This design was run with a modified .lib file in place of the original IHP SG13G2 PDK's. Gate delays, capacitances and power were changed (see the excerpt below), so these are not the results of the original IHP SG13G2. The PDK's .lef, .gds and wire RC files are unchanged.

File: config.mk
export PLATFORM = ihp-sg13g2
export DESIGN_NAME = cmos_comparator_4bit
export DESIGN_NICKNAME = d
export VERILOG_FILES = /design/src/rtl/cmos_comparator_4bit.sv
export SDC_FILE = /design/constraint.sdc
export NUM_CORES = 1
export LEC_CHECK = 0
export ABC_AREA = 0
export BUFFER_PORTS_ARGS = -buffer_cell sg13g2_buf_4
export CELL_PAD_IN_SITES_DETAIL_PLACEMENT = 1
export CELL_PAD_IN_SITES_GLOBAL_PLACEMENT = 1
export CORE_AREA = 18 18 81 84
export CTS_CLUSTER_DIAMETER = 40
export DETAILED_ROUTE_END_ITERATION = 12
export DIE_AREA = 0 0 99 102
export GPL_TIMING_DRIVEN = 0
export LIB_FILES = /design/modified/sg13g2_stdcell_typ_1p20V_25C.lib
export PLACE_DENSITY = 0.58
export SYNTH_ARGS = -nofsm -noshare
export SYNTH_HDL_FRONTEND = slang
export SYNTH_SLANG_ARGS = --single-unit
File: constraint.sdc
create_clock -name clk -period 1.2 [get_ports clk]
set_input_delay 0.06 -clock clk [delete_from_list [all_inputs] [get_ports clk]]
set_output_delay 0.06 -clock clk [all_outputs]
set_load 0.01 [all_outputs]
File: src/rtl/cmos_comparator_4bit.sv
// Two-stage unsigned magnitude comparator with cascade inputs.
// MSB-first slice cascade, registered inputs and registered result.
module cmos_comparator_4bit #(
    parameter int WIDTH = 4
) (
    input  logic             clk,
    input  logic             rst_n,
    input  logic             in_valid,
    input  logic [WIDTH-1:0] a,
    input  logic [WIDTH-1:0] b,
    input  logic             casc_lt,
    input  logic             casc_gt,
    input  logic             casc_eq,
    output logic             out_valid,
    output logic             a_lt_b,
    output logic             a_gt_b,
    output logic             a_eq_b
);

    logic [WIDTH-1:0] a_q;
    logic [WIDTH-1:0] b_q;
    logic             lt_q;
    logic             gt_q;
    logic             eq_q;
    logic             vld_q;

    logic [WIDTH-1:0] bit_lt;
    logic [WIDTH-1:0] bit_gt;
    logic [WIDTH-1:0] bit_eq;

    logic             cmp_lt;
    logic             cmp_gt;
    logic             cmp_eq;
    logic             res_lt;
    logic             res_gt;
    logic             res_eq;

    // Stage 1: capture operands and cascade code every cycle.
    always_ff @(posedge clk or negedge rst_n) begin
        if (!rst_n) begin
            a_q   <= '0;
            b_q   <= '0;
            lt_q  <= 1'b0;
            gt_q  <= 1'b0;
            eq_q  <= 1'b0;
            vld_q <= 1'b0;
        end else begin
            a_q   <= a;
            b_q   <= b;
            lt_q  <= casc_lt;
            gt_q  <= casc_gt;
            eq_q  <= casc_eq;
            vld_q <= in_valid;
        end
    end

    assign bit_lt = ~a_q & b_q;
    assign bit_gt = a_q & ~b_q;
    assign bit_eq = ~(bit_lt | bit_gt);

    // Walk slices MSB first; the first unequal slice decides.
    always_comb begin
        logic pre;
        pre    = 1'b1;
        cmp_lt = 1'b0;
        cmp_gt = 1'b0;
        for (int i = WIDTH - 1; i >= 0; i--) begin
            cmp_lt = cmp_lt | (pre & bit_lt[i]);
            cmp_gt = cmp_gt | (pre & bit_gt[i]);
            pre    = pre & bit_eq[i];
        end
        cmp_eq = pre;
    end

    // Equal operands defer to the lower-significance cascade code.
    always_comb begin
        res_lt = cmp_lt;
        res_gt = cmp_gt;
        res_eq = 1'b0;
        if (cmp_eq) begin
            res_lt = lt_q;
            res_gt = gt_q;
            res_eq = eq_q;
        end
    end

    // Stage 2: register the resolved result and its valid bit.
    always_ff @(posedge clk or negedge rst_n) begin
        if (!rst_n) begin
            out_valid <= 1'b0;
            a_lt_b    <= 1'b0;
            a_gt_b    <= 1'b0;
            a_eq_b    <= 1'b0;
        end else begin
            out_valid <= vld_q;
            a_lt_b    <= res_lt;
            a_gt_b    <= res_gt;
            a_eq_b    <= res_eq;
        end
    end

endmodule

File: ihp-sg13g2_excerpts/config.mk
# Some lines of ihp-sg13g2/config.mk
# The design's config.mk overrides what is set with ?=.
export DONT_USE_CELLS += \
sg13g2_lgcp_1 \
sg13g2_sighold \
sg13g2_slgcp_1 \
sg13g2_dfrbp_2
export IO_PLACER_V ?= Metal2
export IO_PLACER_H ?= Metal3
export MIN_ROUTING_LAYER    ?= Metal2
export MAX_ROUTING_LAYER    ?= Metal5
File: ihp-sg13g2_excerpts/tech.lef
# Some lines of ihp-sg13g2/lef/sg13g2_tech.lef
LAYER Metal2
  TYPE ROUTING ;
  DIRECTION VERTICAL ;
  PITCH 0.48 ;
  WIDTH 0.20 ;
END Metal2
LAYER Metal3
  TYPE ROUTING ;
  DIRECTION HORIZONTAL ;
  PITCH 0.42 ;
  WIDTH 0.20 ;
END Metal3
LAYER Metal4
  TYPE ROUTING ;
  DIRECTION VERTICAL ;
  PITCH 0.48 ;
  WIDTH 0.20 ;
END Metal4
LAYER Metal5
  TYPE ROUTING ;
  DIRECTION HORIZONTAL ;
  PITCH 0.42 ;
  WIDTH 0.20 ;
END Metal5
# Some lines of ihp-sg13g2/lef/sg13g2_stdcell.lef
SITE CoreSite
  CLASS CORE ;
  SIZE 0.48 BY 3.78 ;
END CoreSite
File: ihp-sg13g2_excerpts/setRC.tcl
# Some lines of ihp-sg13g2/setRC.tcl
# Resistance in kohm and capacitance in pF, per um of wire. Final timing uses extracted values instead.
set_layer_rc -layer Metal2 -resistance 2.53519E-03 -capacitance 1.69121E-04
set_layer_rc -layer Metal3 -resistance 1.54329E-03 -capacitance 1.82832E-04
set_layer_rc -layer Metal4 -resistance 6.31424E-04 -capacitance 1.66454E-04
set_layer_rc -layer Metal5 -resistance 6.84051E-04 -capacitance 8.57431E-05
set_wire_rc -signal -resistance 2.07259E-03 -capacitance 1.73072E-04
set_wire_rc -clock -resistance 2.48603E-03 -capacitance 1.44812E-04
File: ihp-sg13g2_excerpts/modified/cells.lib
/* Modified .lib (not the original IHP SG13G2 values) */
/* Excerpt of the modified library that the flow read. Cells: for some kinds of gate, the type with
   the most total area after synthesis of run 1. It also covers part of the worst setup path after
   layout of run 1. Some of that path's arcs have their delay table, with only the index points near
   the path's slews and loads. Of an arc's conditions, only those that set its delay on the path are
   kept. The other tables are samples, cut to their first index points. Everything else is left out.
   */
/* /design/modified/sg13g2_stdcell_typ_1p20V_25C.lib (modified) */
library (sg13g2_stdcell_typ_1p20V_25C) {
  delay_model : table_lookup;
  capacitive_load_unit (1,pf);
  leakage_power_unit : "1pW";
  time_unit : "1ns";
  voltage_unit : "1V";
  nom_voltage : 1.2;
  power_lut_template (POWER_7x7ds1) {
    variable_1 : input_transition_time;
    variable_2 : total_output_net_capacitance;
  }
  lu_table_template (TIMING_DELAY_7x7ds1) {
    variable_1 : input_net_transition;
    variable_2 : total_output_net_capacitance;
  }
  power_lut_template (passive_POWER_7x1ds1) {
    variable_1 : input_transition_time;
  }
  cell (sg13g2_a21o_1) {
    area : 12.7008;
    pin (X) {
      direction : "output";
      function : "((A1*A2)+B1)";
      timing () {
        related_pin : "A2";
        timing_sense : positive_unate;
        timing_type : combinational;
        when : "!B1";
        cell_fall (TIMING_DELAY_7x7ds1) {
          index_1 ("0.0186, 0.0966, 0.174");
          index_2 ("0.001, 0.0234");
          values ( \
            "0.183006, 0.30036", \
            "0.239883, 0.358434", \
            "0.279466, 0.400522" \
          );
        }
      }
    }
    pin (A1) {
      direction : "input";
      capacitance : 0.0025817;
      rise_capacitance : 0.00257448;
      fall_capacitance : 0.00258893;
    }
    pin (A2) {
      direction : "input";
      capacitance : 0.00266697;
      rise_capacitance : 0.00270882;
      fall_capacitance : 0.00262512;
    }
    pin (B1) {
      direction : "input";
      capacitance : 0.00250005;
      rise_capacitance : 0.00256116;
      fall_capacitance : 0.00243894;
    }
  }
  cell (sg13g2_a221oi_1) {
    area : 14.5152;
    cell_leakage_power : 213.106;
    pin (Y) {
      direction : "output";
      function : "!((A1*A2)+(B1*B2)+C1)";
      internal_power () {
        related_pin : "C1";
        rise_power (POWER_7x7ds1) {
          index_1 ("0.0186, 0.0966, 0.174");
          index_2 ("0.001, 0.0234, 0.039");
          values ( \
            "0.00314908, 0.00341311, 0.00341399", \
            "0.00302801, 0.00321117, 0.00324039", \
            "0.00314174, 0.00321535, 0.00319011" \
          );
        }
      }
    }
    pin (A1) {
      direction : "input";
      capacitance : 0.00281822;
      rise_capacitance : 0.00279419;
      fall_capacitance : 0.00284226;
    }
    pin (A2) {
      direction : "input";
      capacitance : 0.00285235;
      rise_capacitance : 0.00289822;
      fall_capacitance : 0.00280648;
    }
    pin (B1) {
      direction : "input";
      capacitance : 0.0027783;
      rise_capacitance : 0.0027704;
      fall_capacitance : 0.00278621;
    }
    pin (B2) {
      direction : "input";
      capacitance : 0.00286956;
      rise_capacitance : 0.00293099;
      fall_capacitance : 0.00280814;
    }
    pin (C1) {
      direction : "input";
      capacitance : 0.0027131;
      rise_capacitance : 0.0027867;
      fall_capacitance : 0.00263951;
    }
  }
  cell (sg13g2_dfrbpq_1) {
    area : 48.9888;
    cell_leakage_power : 592.199;
    pin (Q) {
      direction : "output";
      function : "IQ";
    }
    pin (CLK) {
      direction : "input";
      capacitance : 0.0025758;
      rise_capacitance : 0.0027615;
      fall_capacitance : 0.00235916;
      internal_power () {
        rise_power (passive_POWER_7x1ds1) {
          index_1 ("0.0186, 0.0966");
          values ( \
            "0.00883744, 0.0085284" \
          );
        }
      }
    }
    pin (D) {
      direction : "input";
      capacitance : 0.00132025;
      rise_capacitance : 0.00131086;
      fall_capacitance : 0.00132964;
    }
    pin (RESET_B) {
      direction : "input";
      capacitance : 0.00473059;
      rise_capacitance : 0.00473983;
      fall_capacitance : 0.00472289;
    }
    ff (IQ,IQN) {
      clear : "RESET_B'";
      clocked_on : "CLK";
      next_state : "D";
    }
  }
  cell (sg13g2_dfrbpq_2) {
    area : 50.8032;
    pin (Q) {
      direction : "output";
      function : "IQ";
      timing () {
        related_pin : "CLK";
        timing_sense : non_unate;
        timing_type : rising_edge;
        cell_rise (TIMING_DELAY_7x7ds1) {
          index_1 ("0.0186, 0.0966, 0.174");
          index_2 ("0.001, 0.0468");
          values ( \
            "0.259592, 0.37083", \
            "0.317793, 0.429017", \
            "0.357608, 0.468807" \
          );
        }
      }
    }
    pin (CLK) {
      direction : "input";
      capacitance : 0.00258453;
      rise_capacitance : 0.00277054;
      fall_capacitance : 0.00236751;
    }
    pin (D) {
      direction : "input";
      capacitance : 0.00132365;
      rise_capacitance : 0.0013144;
      fall_capacitance : 0.00133291;
    }
    pin (RESET_B) {
      direction : "input";
      capacitance : 0.00477157;
      rise_capacitance : 0.0047812;
      fall_capacitance : 0.00476354;
    }
    ff (IQ,IQN) {
      clear : "RESET_B'";
      clocked_on : "CLK";
      next_state : "D";
    }
  }
  cell (sg13g2_inv_1) {
    area : 5.4432;
    cell_leakage_power : 63.6332;
    pin (Y) {
      direction : "output";
      function : "!(A)";
    }
    pin (A) {
      direction : "input";
      capacitance : 0.00324022;
      rise_capacitance : 0.0032987;
      fall_capacitance : 0.00318175;
    }
  }
  cell (sg13g2_inv_2) {
    area : 7.2576;
    pin (Y) {
      direction : "output";
      function : "!(A)";
      timing () {
        related_pin : "A";
        timing_sense : negative_unate;
        timing_type : combinational;
        cell_fall (TIMING_DELAY_7x7ds1) {
          index_1 ("0.0186, 0.0966");
          index_2 ("0.001, 0.0468");
          values ( \
            "0.0214555, 0.088867", \
            "0.0424304, 0.145389" \
          );
        }
      }
    }
    pin (A) {
      direction : "input";
      capacitance : 0.00641261;
      rise_capacitance : 0.00652733;
      fall_capacitance : 0.00629789;
    }
  }
  cell (sg13g2_nand2b_2) {
    area : 14.5152;
    cell_leakage_power : 226.644;
    pin (Y) {
      direction : "output";
      function : "!(!A_N*B)";
      timing () {
        related_pin : "A_N";
        timing_sense : positive_unate;
        timing_type : combinational;
        cell_rise (TIMING_DELAY_7x7ds1) {
          index_1 ("0.0186, 0.0966, 0.174");
          index_2 ("0.001, 0.0468");
          values ( \
            "0.115431, 0.231591", \
            "0.182434, 0.299662", \
            "0.227701, 0.346854" \
          );
        }
      }
    }
    pin (A_N) {
      direction : "input";
      capacitance : 0.00263962;
      rise_capacitance : 0.00267851;
      fall_capacitance : 0.00260074;
    }
    pin (B) {
      direction : "input";
      capacitance : 0.00673879;
      rise_capacitance : 0.00685006;
      fall_capacitance : 0.00662753;
    }
  }
  cell (sg13g2_nor2_1) {
    area : 7.2576;
    cell_leakage_power : 92.0451;
    pin (Y) {
      direction : "output";
      function : "!(A+B)";
      timing () {
        related_pin : "B";
        timing_sense : negative_unate;
        timing_type : combinational;
        cell_fall (TIMING_DELAY_7x7ds1) {
          index_1 ("0.0966, 0.174, 0.3294");
          index_2 ("0.001, 0.0234, 0.039");
          values ( \
            "0.0501079, 0.138946, 0.182342", \
            "0.0632706, 0.178822, 0.229898", \
            "0.0798883, 0.238448, 0.304275" \
          );
        }
      }
    }
    pin (A) {
      direction : "input";
      capacitance : 0.00273661;
      rise_capacitance : 0.00271096;
      fall_capacitance : 0.00276226;
    }
    pin (B) {
      direction : "input";
      capacitance : 0.00262715;
      rise_capacitance : 0.00269349;
      fall_capacitance : 0.00256081;
    }
  }
  cell (sg13g2_o21ai_1) {
    area : 9.072;
    cell_leakage_power : 225.419;
    pin (Y) {
      direction : "output";
      function : "!((A1+A2)*B1)";
      timing () {
        related_pin : "A1";
        timing_sense : negative_unate;
        timing_type : combinational;
        cell_rise (TIMING_DELAY_7x7ds1) {
          index_1 ("0.0186, 0.0966");
          index_2 ("0.001, 0.0234, 0.039");
          values ( \
            "0.0875624, 0.292951, 0.433589", \
            "0.124906, 0.335402, 0.47641" \
          );
        }
      }
    }
    pin (A1) {
      direction : "input";
      capacitance : 0.0043493;
      rise_capacitance : 0.00446879;
      fall_capacitance : 0.00422981;
    }
    pin (A2) {
      direction : "input";
      capacitance : 0.00430937;
      rise_capacitance : 0.00455053;
      fall_capacitance : 0.00406822;
    }
    pin (B1) {
      direction : "input";
      capacitance : 0.00414042;
      rise_capacitance : 0.00425651;
      fall_capacitance : 0.00402434;
    }
  }
  cell (sg13g2_xor2_1) {
    area : 14.5152;
    cell_leakage_power : 319.733;
    pin (X) {
      direction : "output";
      function : "(A^B)";
      timing () {
        related_pin : "A";
        timing_sense : non_unate;
        timing_type : combinational;
        cell_rise (TIMING_DELAY_7x7ds1) {
          index_1 ("0.0186, 0.0966");
          index_2 ("0.001, 0.0234");
          values ( \
            "0.0575517, 0.186854", \
            "0.0855928, 0.219292" \
          );
        }
      }
      internal_power () {
        related_pin : "B";
        rise_power (POWER_7x7ds1) {
          index_1 ("0.0186, 0.0966, 0.174");
          index_2 ("0.001, 0.0234, 0.039");
          values ( \
            "0.0066794, 0.00628583, 0.00608235", \
            "0.00602436, 0.00597218, 0.00584071", \
            "0.00587805, 0.00589796, 0.00580148" \
          );
        }
      }
    }
    pin (A) {
      direction : "input";
      capacitance : 0.00649216;
      rise_capacitance : 0.00656942;
      fall_capacitance : 0.00641487;
    }
    pin (B) {
      direction : "input";
      capacitance : 0.00580324;
      rise_capacitance : 0.00589495;
      fall_capacitance : 0.00571153;
    }
  }
}
# results with the modified .lib
---- Word-level counts from Yosys, hierarchy flattened ----
Index checks and enable logic that the tools add are counted.
storage, ports and cells
  word-level logic and storage cells ...... 34
  output and inout port bits .............. 4
  register bits after elaboration ......... 16
  bits of input ports ..................... 14
cells by class
  bitwise operators ....................... 21
  multiplexer cells ....................... 3
operator list
  cell           count
  $not A4 Y4     3
  $and A1 B1 Y1  9
  $and A4 B4 Y4  2
  $or A1 B1 Y1   6
  $or A4 B4 Y4   1
  $mux W1        3

---- Logic depth before layout (Yosys ltp) ----
Gate-level depths: netlist of run 1.
  word-level depth ........................ 9
  mapped depth ............................ 4
  mapped depth without buffers ............ 4

---- Worst setup path before layout of run 1 ----
OpenSTA, ideal clock, no wires.
  kind .................................... reg-to-reg
  start ................................... register b_q[0]
  end ..................................... register a_gt_b
  library setup time ...................... 0.202 ns
  stages on the path, launching flop included .. 5
  setup slack ............................. 0.124 ns
  buffers on the path ..................... 0
  clock period less this slack ............ 1.076 ns
  required time ........................... 0.998 ns
  data arrival time ....................... 0.875 ns
  cells stage by stage .................... dfrbpq_1 -> inv_2 -> a21o_1 -> a221oi_1 -> nor2_1
on the way
  longest elaborated chain between the ends .. 6
  elaborated cells between the ends (all ways) .. 9
  those cells by class .................... mux (1); bitwise (8)
ends and longest elaborated chain
  what                      line  RTL
  start: declaration        21    logic [WIDTH-1:0] b_q;
  start signal: assignment  42    b_q <= '0;
  start signal: assignment  49    b_q <= b;
  $not A4 Y4                58    assign bit_gt = a_q & ~b_q;
  $and A4 B4 Y4             58
  $or A4 B4 Y4              59    assign bit_eq = ~(bit_lt | bit_gt);
  $not A4 Y4                59
  $and A1 B1 Y1             70    pre = pre & bit_eq[i];
  $mux W1 (*)               80    if (cmp_eq) begin
  net res_gt                35    logic res_gt;
  end signal: assignment    97    a_gt_b <= res_gt;
  end: declaration          16    output logic a_gt_b,
Mark *: on every way through the listed nets, which the timed path passes. The rest lies on a longest branch.

---- Worst setup path in the final report of run 1 ----
Ends and elaborated chain as after synthesis.

---- Cells and area after synthesis of run 1, for the excerpt's cell types ----
cells by type
  cell type        count  area (um2)
  dfrbpq_1         16     783.8
  xor2_1           3      43.5
  a221oi_1         2      29.0
  nand2b_2         2      29.0
  inv_1            5      27.2
  a21o_1           2      25.4
  o21ai_1          2      18.1
  nor2_1           2      14.5
  inv_2            1      7.3
  other types (4)  8      74.3
  total            43     1052.3

---- Worst setup path after layout of run 1, arc by arc ----
Loads are pin plus wire capacitance. Wire resistance can move a delay away from a plain table lookup.
start of the path
  kind .................................... reg-to-reg
  launch clock arrival .................... 0.3317 ns
arc by arc
  cell type  timing arc  transitions   input wire delay (ns)  input slew (ns)  output load (pF)  cell delay (ns)
  dfrbpq_2   CLK to Q    rise to rise  0.0000                 0.0725           0.0202            0.3463
  inv_2      A to Y      rise to fall  0.0002                 0.0824           0.0068            0.0508
  a21o_1     A2 to X     fall to fall  0.0000                 0.0332           0.0045            0.2121
  a221oi_1   B2 to Y     fall to rise  0.0000                 0.0566           0.0045            0.2776
  nor2_1     B to Y      rise to fall  0.0000                 0.2271           0.0021            0.0751
end of the path
  data arrival time ....................... 1.2939 ns
  required time ........................... 1.3666 ns
  setup slack ............................. 0.0727 ns

# results with the modified .lib
==> impl_metrics.py, run 1 <==
metrics = {
    "worst_setup_path": {
        "critical_path_arrival_ps": 1290,
        "end_kind": "flip-flop",
        "critPathKind": "flip-flop to flip-flop",
        "cpLargestDelayFamily": "compound AO/OA/AOI/OAI gates",
        "slowest_delay_ps": 350,
        "slowest_stage": "dfrbpq_2",
        "worst-path-buf-inv": 1,
        "worstPathCellList": "inv_2, a21o_1, a221oi_1, nor2_1",
        "cp.required_ps": 1370,
        "crit_fanout": 4,
        "crit_path_start_kind": "flip-flop",
    },
    "clock_network": {
        "cts_root_buffer": "buf_2",
        "clk_latency_ps": 340,
        "h-tree-depth": 2,
        "cts_inserted_buffers": 5,
        "tritoncts": "done",
        "numClockSinks": 16,
        "clk_pin_slew_worst_paths_ps": 80,
        "cts_buffer_depth": 2,
    },
    "power_and_ir_drop": {
        "comb_power_share": 0.096,
        "p_leak_nw": 227.3,
        "switching_share": 0.1724,
        "internal_power_uw": 698.0,
        "seqPwrFrac": 0.708,
        "worst_ir_drop_vdd_mv": 3.522,
        "switchingPower_uw": 145.4,
        "power_frac_clock": 0.196,
        "total_power_uw": 843.7,
        "p_per_area_nw_per_um2": 535.1,
    },
    "placed_design": {
        "preCtsSetupSlack_ps": 20.36,
        "dpl_cell_area_um2": 1314,
        "post-dp-hpwl_um": 1247,
        "gp_congestion": 0.5013,
        "portBuffers": 17,
    },
    "sta": {
        "setup_viol": 0,
        "tns_ps": 0,
        "fin_crit_sh": 0.9394,
        "rsz0062_at_grt": "yes",
        "worstMarginPinSlew_ps": 346.2,
        "hold-worst-slack_ps": 324.7,
        "hold_viol_final": 0,
        "clock_skew_ps": 5.985,
        "maxSlewViolCount": 0,
        "setup_slack_ps": 72.71,
        "max_clock_freq_mhz": 887.1,
        "drv_fanout": 0,
        "relSlewSlack": 0.8619,
        "period_needed_ps": 1127,
    },
    "layout": {
        "layout_commonest_cell": "buf_4",
        "syn2layout_area_growth_pct": 49.83,
        "nets": 97,
        "num-fill-cells": 264,
        "num_antenna_cells": 0,
        "final_cell_mix": "buf_4, dfrbpq_1, dlygate4sd3_1",
        "layout-drive-gt1-share": 0.3580,
        "final_area_um2": 1577,
    },
    "drt": {
        "routed-wl-metal4_um": 21,
        "vias": 390,
        "wl_per_cell_um": 21.22,
        "drc": 0,
        "wl_metal2_um": 934,
        "dr.pass1.iters": 2,
        "finalWirelength_um": 1719,
        "wl_metal3_um": 764,
        "ant_nets": 0,
        "drtIter0Drc": 35,
        "viasPerCell": 4.815,
    },
    "die": {
        "pin_count": 18,
        "taps": 0,
        "die_x_um": 99,
        "start_util": 0.2624,
        "rows": 17,
        "core_um2": 4010,
        "dieArea_um2": 10100,
        "dieHeight_um": 102,
    },
    "global_routing": {
        "use_metal4": 0,
        "track_usage": 0.02764,
        "grt_pass1_vias": 456,
        "grt.busiest_layer": "Metal2",
        "overflow": 0,
        "grtUsagemetal2": 0.06347,
        "grt_max_degree": 9,
        "grt_antenna_before_repair": 0,
        "gr-usage-metal3": 0.04831,
        "grt_pass1_wl_um": 2714,
    },
    "yosys": {
        "syn-num-nets": 57,
        "synthDistinctLibCells": 13,
        "syn_inst": 43,
        "synth_area_um2": 1052,
        "syn_area_per_cell_um2": 24.47,
        "ys_seq_area_frac": 0.7449,
        "yosys_warnings": 1,
        "ys_ff_latch": 16,
    },
    "run_status": {
        "status": "finished clean",
    },
    "flow_run": {
        "drv_cap": 0,
    },
    "min_path": {
        "hold_path_class": "flip-flop to flip-flop",
    },
}
registers in the layout, indices dropped and copies added (netlist names):
name,cells
a_gt_b,1
b_q,4
lt_q,1
a_lt_b,1
eq_q,1
vld_q,1
a_q,4
out_valid,1
a_eq_b,1
gt_q,1
final timing paths:
| path | from | to | slack, ps | depth (start not counted) |
|---|---|---|---|---|
| hold / removal | vld_q | out_valid | 320 | 0 |
| setup reg to reg | b_q[0] | a_gt_b | 70 | 4 |
| min in group asynchronous | rst_n | a_q[3] | 460 | 2 |
| hold reg to reg | vld_q | out_valid | 320 | 0 |
| setup / recovery | b_q[0] | a_gt_b | 70 | 4 |
| max in group asynchronous | rst_n | b_q[0] | 690 | 2 |
area by class of cell:
type,instances,area [um2],share of cell area
repair buffers,33,471.7,0.2992
multi-input cells,21,234.1,0.1484
inverters,6,34.47,0.02186
flip-flops and latches,16,791.1,0.5017
clock buffers,5,45.36,0.02877
repair_timing:
action | 4_1_cts | 5_1_grt
setup buffers | 0 | 2
hold buffers | 12 | 0
setup endpoints to repair | 1 | 3
pin swaps | 0 | 2
cloned | 0 | 0
endpoints found under the hold margin | 12 | 0
resized for setup | 1 | 3
stage by stage:
step | utilization | cells
finish | 0.3932 | 81
global route | 0.3932 | 81
CTS | 0.3882 | 79
detailed placement | 0.3276 | 62
global placement | 0.3240 | 60
floorplan | - | 43
Yosys cell counts (all sizes together):
| cell type | count | share of area |
|---|---|---|
| nor4 | 1 | 0.010 |
| o21ai | 2 | 0.017 |
| nor2 | 2 | 0.014 |
| a22oi | 2 | 0.021 |
| dfrbpq | 16 | 0.74 |
| nand3 | 3 | 0.026 |
| nand2 | 2 | 0.014 |
| a221oi | 2 | 0.028 |
| a21o | 2 | 0.024 |
| xor2 | 3 | 0.041 |
| nand2b | 2 | 0.028 |
| inv | 6 | 0.033 |
power by group through the flow:
stage / combinational (mW) / sequential (mW) / clock [mW]
CTS: 0.0810 / 0.595 / 0.173
global route: 0.0910 / 0.597 / 0.198
detailed placement: 0.0609 / 0.606 / 0
finish: 0.0811 / 0.597 / 0.165
global placement: 0.0591 / 0.606 / 0
floorplan: 0.0206 / 0.606 / 0
logic make-up after synthesis:
family                 after synthesis  synth area share
AND/OR/NAND/NOR                     10           0.09139
buffers and inverters                6           0.03276
XOR/XNOR                             3           0.04138
flip-flops                          16            0.7449
AO/OA/AOI/OAI                        8           0.08959
layer usage:
| metal | part of all wire | vias to the layer above |
|---|---|---|
| Metal1 | - | 236 |
| Metal3 | 0.44 | 2 |
| Metal5 | 0 | - |
| Metal2 | 0.54 | 152 |
| Metal4 | 0.012 | 0 |
(Power assumes the default switching activity.)
==> run 2, diff against run 1 <==
--- a/config.mk
+++ b/config.mk
@@ -15,7 +15,7 @@
 export DIE_AREA = 0 0 99 102
 export GPL_TIMING_DRIVEN = 0
 export LIB_FILES = /design/modified/sg13g2_stdcell_typ_1p20V_25C.lib
-export PLACE_DENSITY = 0.58
+export PLACE_DENSITY = 0.6
 export SYNTH_ARGS = -nofsm -noshare
 export SYNTH_HDL_FRONTEND = slang
 export SYNTH_SLANG_ARGS = --single-unit
# results with the modified .lib
==> impl_metrics.py, run 2 (same netlist as run 1, synthesis figures left out) <==
metrics = {
    "run_status": {
        "status": "finished clean",
    },
    "layout": {
        "ff_latch_area_um2": 791.1,
        "layout_commonest_cell": "buf_4",
        "syn2layout_area_growth_pct": 50.69,
        "num_antenna_cells": 0,
        "nets": 97,
        "final_cell_mix": "buf_4, dlygate4sd3_1, dfrbpq_1",
        "multi_input_area_um2": 234.1,
        "layout-drive-gt1-share": 0.3580,
        "reg_top3": "a_q: 4 flops, b_q: 4 flops",
        "final_area_um2": 1586,
        "num-fill-cells": 264,
    },
    "worst_setup_path": {
        "rrSetupSlack_ps": 20,
        "crit_fanout": 4,
        "worstReg2RegStart": "b_q[0]",
        "ff2ff_path_depth": 4,
        "critical_path_arrival_ps": 1360,
        "end_kind": "flip-flop",
        "crit_path_start_kind": "flip-flop",
        "rr_endpoint": "a_gt_b",
        "critPathKind": "flip-flop to flip-flop",
        "cp.required_ps": 1380,
    },
    "sta": {
        "hold_viol_final": 0,
        "worstMarginPinSlew_ps": 359.7,
        "drv_fanout": 0,
        "period_needed_ps": 1179,
        "hold-worst-slack_ps": 325.2,
        "clock_skew_ps": 9.014,
        "fin_crit_sh": 0.9824,
        "relSlewSlack": 0.8565,
        "setup_viol": 0,
        "maxSlewViolCount": 0,
        "rsz0062_at_grt": "yes",
        "max_clock_freq_mhz": 848.3,
    },
    "placed_design": {
        "dpl_cell_area_um2": 1314,
        "gp_congestion": 0.4727,
        "post-dp-hpwl_um": 1244,
        "portBuffers": 17,
    },
    "die": {
        "rows": 17,
        "die_x_um": 99,
        "taps": 0,
        "pin_count": 18,
        "core_um2": 4010,
        "start_util": 0.2624,
        "dieHeight_um": 102,
        "dieArea_um2": 10100,
    },
    "min_path": {
        "hp-start": "vld_q",
        "hold_path_class": "flip-flop to flip-flop",
        "min_to": "out_valid",
        "min_delay_path_depth": 0,
    },
    "drt": {
        "wl_per_cell_um": 21.70,
        "dr.pass1.iters": 4,
        "finalWirelength_um": 1758,
        "ant_nets": 0,
        "drtIter0Drc": 10,
        "drc": 0,
        "viasPerCell": 5.247,
        "vias": 425,
    },
    "global_routing": {
        "grt_antenna_before_repair": 0,
        "track_usage": 0.02920,
        "grt_pass1_vias": 445,
        "overflow": 0,
        "grt_pass1_wl_um": 2772,
        "grt_max_degree": 9,
    },
    "clock_network": {
        "cts_inserted_buffers": 5,
        "clk_latency_ps": 350,
        "clk_pin_slew_worst_paths_ps": 90,
        "cts_buffer_depth": 2,
        "numClockSinks": 16,
        "tritoncts": "done",
        "cts_root_buffer": "buf_2",
        "h-tree-depth": 2,
    },
    "power_and_ir_drop": {
        "worst_ir_drop_vdd_mv": 2.948,
        "p_leak_nw": 227.3,
        "p_per_area_nw_per_um2": 539.6,
    },
    "flow_run": {
        "drv_cap": 0,
    },
}
run 2: how the worst max path moves through the flow:
stage,end,startpoint
floorplan,a_gt_b,b_q[0]
global placement,a_gt_b,b_q[0]
detailed placement,b_q[3],rst_n
CTS,a_lt_b,a_q[0]
global route,a_gt_b,b_q[0]
finish,a_gt_b,b_q[0]
run 2: power by group:
group	switching, mW	internal, mW
logic	0.0309	0.0519
registers	0.0116	0.585
clock network	0.115	0.0617
run 2: metal layers:
metal   global-route usage  routed length, um  vias to the layer above
Metal1                   -                  -                      234
Metal2             0.08134               1024                      186
Metal3             0.03976                721                        5
Metal4                   0                 13                        0
Metal5                   0                  0                        -
run 2: layout make-up:
type / instances / share of cell area
Inverter: 6 / 0.02174
Timing Repair Buffer: 33 / 0.3032
Sequential cell: 16 / 0.4989
Multi-Input combinational cell: 21 / 0.1476
Clock buffer: 5 / 0.02860
run 2: stage by stage:
step / utilization / power [mW] / instances / TNS [ps] / setup slack, ps
final: 0.3955 / 0.8558 / 81 / 0 / 21.14
after global routing: 0.3955 / 0.8971 / 81 / -53.28 / -53.28
after CTS: 0.3923 / 0.8634 / 80 / 0 / 0.01033
after detailed placement: 0.3276 / 0.6666 / 62 / -1410 / -175.4
after global placement: 0.3240 / 0.6641 / 60 / 0 / 9.801
after floorplan: - / 0.6262 / 43 / 0 / 123.7
run 2: what timing repair did:
item,4_1_cts,5_1_grt
setup buffers,0,1
hold endpoints to repair,13,0
endpoints found under the setup margin,2,2
gates resized for setup,1,3
pin swaps,0,3
hold buffers,13,0
run 2: worst max-delay path, cell delays in order (launching register included):
cell      delay [ps]
dfrbpq_2         350
inv_2             50
a21o_1           230
a221oi_1         300
nor2_1            80
==> run 3, diff against run 2 <==
--- a/config.mk
+++ b/config.mk
@@ -15,7 +15,7 @@
 export DIE_AREA = 0 0 99 102
 export GPL_TIMING_DRIVEN = 0
 export LIB_FILES = /design/modified/sg13g2_stdcell_typ_1p20V_25C.lib
-export PLACE_DENSITY = 0.6
+export PLACE_DENSITY = 0.62
 export SYNTH_ARGS = -nofsm -noshare
 export SYNTH_HDL_FRONTEND = slang
 export SYNTH_SLANG_ARGS = --single-unit
# results with the modified .lib
==> impl_metrics.py, run 3 (same netlist as run 1, synthesis figures left out) <==
metrics = {
    "run_status": {
        "status": "finished clean",
    },
    "layout": {
        "layout-drive-gt1-share": 0.3494,
        "multi_input_area_um2": 234.1,
        "final_core_util": 0.3991,
        "final_cells": 83,
        "num-fill-cells": 269,
        "layout_commonest_cell": "buf_4",
        "ff_latch_area_um2": 791.1,
        "reg_top3": "a_q: 4 flops, b_q: 4 flops",
        "final_cell_mix": "buf_4, dlygate4sd3_1, dfrbpq_1",
        "syn2layout_area_growth_pct": 52.07,
        "num_antenna_cells": 0,
        "nets": 99,
    },
    "worst_setup_path": {
        "end_kind": "flip-flop",
        "ff2ff_path_depth": 4,
        "crit_path_start_kind": "flip-flop",
        "slowest_delay_ps": 380,
        "rr_endpoint": "a_lt_b",
        "slowest_stage": "dfrbpq_1",
        "worstReg2RegStart": "b_q[1]",
        "crit_fanout": 4,
        "critPathKind": "flip-flop to flip-flop",
        "rrSetupSlack_ps": 50,
        "worstPathCellList": "inv_1, a22oi_1, a221oi_1, nor2_1",
        "cp.required_ps": 1370,
        "crit_start": "b_q[1]",
        "critical_path_arrival_ps": 1330,
    },
    "min_path": {
        "min_delay_path_depth": 0,
        "hold_path_class": "flip-flop to flip-flop",
        "hp-start": "vld_q",
        "min_to": "out_valid",
    },
    "placed_design": {
        "gp_congestion": 0.4922,
        "dp.cells": 62,
        "post-dp-hpwl_um": 1358,
        "portBuffers": 17,
    },
    "clock_network": {
        "h-tree-depth": 2,
        "cts_inserted_buffers": 5,
        "numClockSinks": 16,
        "clk_pin_slew_worst_paths_ps": 90,
        "clk_latency_ps": 360,
        "cts_buffer_depth": 2,
        "cts_root_buffer": "buf_2",
        "tritoncts": "done",
    },
    "sta": {
        "maxSlewViolCount": 0,
        "relSlewSlack": 0.8506,
        "clock_skew_ps": 15.50,
        "hold-worst-slack_ps": 322.7,
        "fin_crit_sh": 0.9619,
        "period_needed_ps": 1154,
        "max_clock_freq_mhz": 866.4,
        "hold_viol_final": 0,
        "setup_viol": 0,
        "drv_fanout": 0,
        "tns_ps": 0,
        "worstMarginPinSlew_ps": 374.5,
    },
    "die": {
        "rows": 17,
        "dieHeight_um": 102,
        "core_um2": 4010,
        "pin_count": 18,
        "taps": 0,
        "start_util": 0.2624,
        "die_x_um": 99,
        "dieArea_um2": 10100,
    },
    "drt": {
        "finalWirelength_um": 1888,
        "vias": 424,
        "viasPerCell": 5.108,
        "ant_nets": 0,
        "drc": 0,
        "wl_per_cell_um": 22.75,
        "drtIter0Drc": 26,
        "dr.pass1.iters": 4,
    },
    "global_routing": {
        "overflow": 0,
        "track_usage": 0.03014,
        "grt_pass1_vias": 461,
        "grt_max_degree": 9,
        "grt_pass1_wl_um": 2973,
        "grt_antenna_before_repair": 0,
    },
    "power_and_ir_drop": {
        "total_power_uw": 854.4,
        "p_per_area_nw_per_um2": 533.9,
        "worst_ir_drop_vdd_mv": 4.052,
        "p_leak_nw": 224.4,
    },
    "flow_run": {
        "drv_cap": 0,
    },
}
-- run 3: cell count changes in the layout (fill, tap and decap cells not counted) --
cell,before,now
buf_1,3,5
-- run 3: area by class of cell --
cell class	instances	share of cell area
multi-input combinational	21	0.1463
clock buffer	5	0.02834
timing repair buffer	35	0.3095
sequential	16	0.4943
inverter	6	0.02154
-- run 3: stage by stage --
| stage | setup WS [ps] | instance area (um2) |
|---|---|---|
| 4_1_cts | 6.729 | 1571 |
| 6_report | 45.74 | 1600 |
| 3_3_place_gp | 38.94 | 1299 |
| 2_1_floorplan | 123.7 | 1052 |
| 5_1_grt | -5.572 | 1600 |
| 3_5_place_dp | -156.3 | 1314 |
-- run 3: worst max-delay path, delay by kind of cell (launching register included) --
family          cells  cell delay [ps]
compound gates      2              410
buf+inv             1              100
simple gates        1               90
flops               1              380
-- run 3: how the worst max path moves through the flow --
stage,endpoint,cells after the start
2_1_floorplan,a_gt_b,4
3_3_place_gp,a_gt_b,4
3_5_place_dp,a_q[2],3
4_1_cts,a_gt_b,4
5_1_grt,a_eq_b,3
6_report,a_lt_b,4
-- run 3: metal layers --
layer | GRT usage | up-vias | wire (um)
Metal1 | - | 241 | -
Metal2 | 0.08134 | 175 | 1104
Metal5 | 0 | - | 0
Metal3 | 0.04311 | 8 | 749
Metal4 | 0 | 0 | 34
-- run 3: where the power goes --
group / switching [mW] / internal (mW)
registers: 0.0119 / 0.585
logic: 0.0329 / 0.0526
clock network: 0.110 / 0.0616
total: 0.155 / 0.699
-- run 3: repair_timing --
action / 4_1_cts / 5_1_grt
hold buffers: 13 / 0
gates resized for setup: 0 / 4
endpoints found under the setup margin: 0 / 3
setup buffers: 0 / 3
hold endpoints to repair: 13 / 0
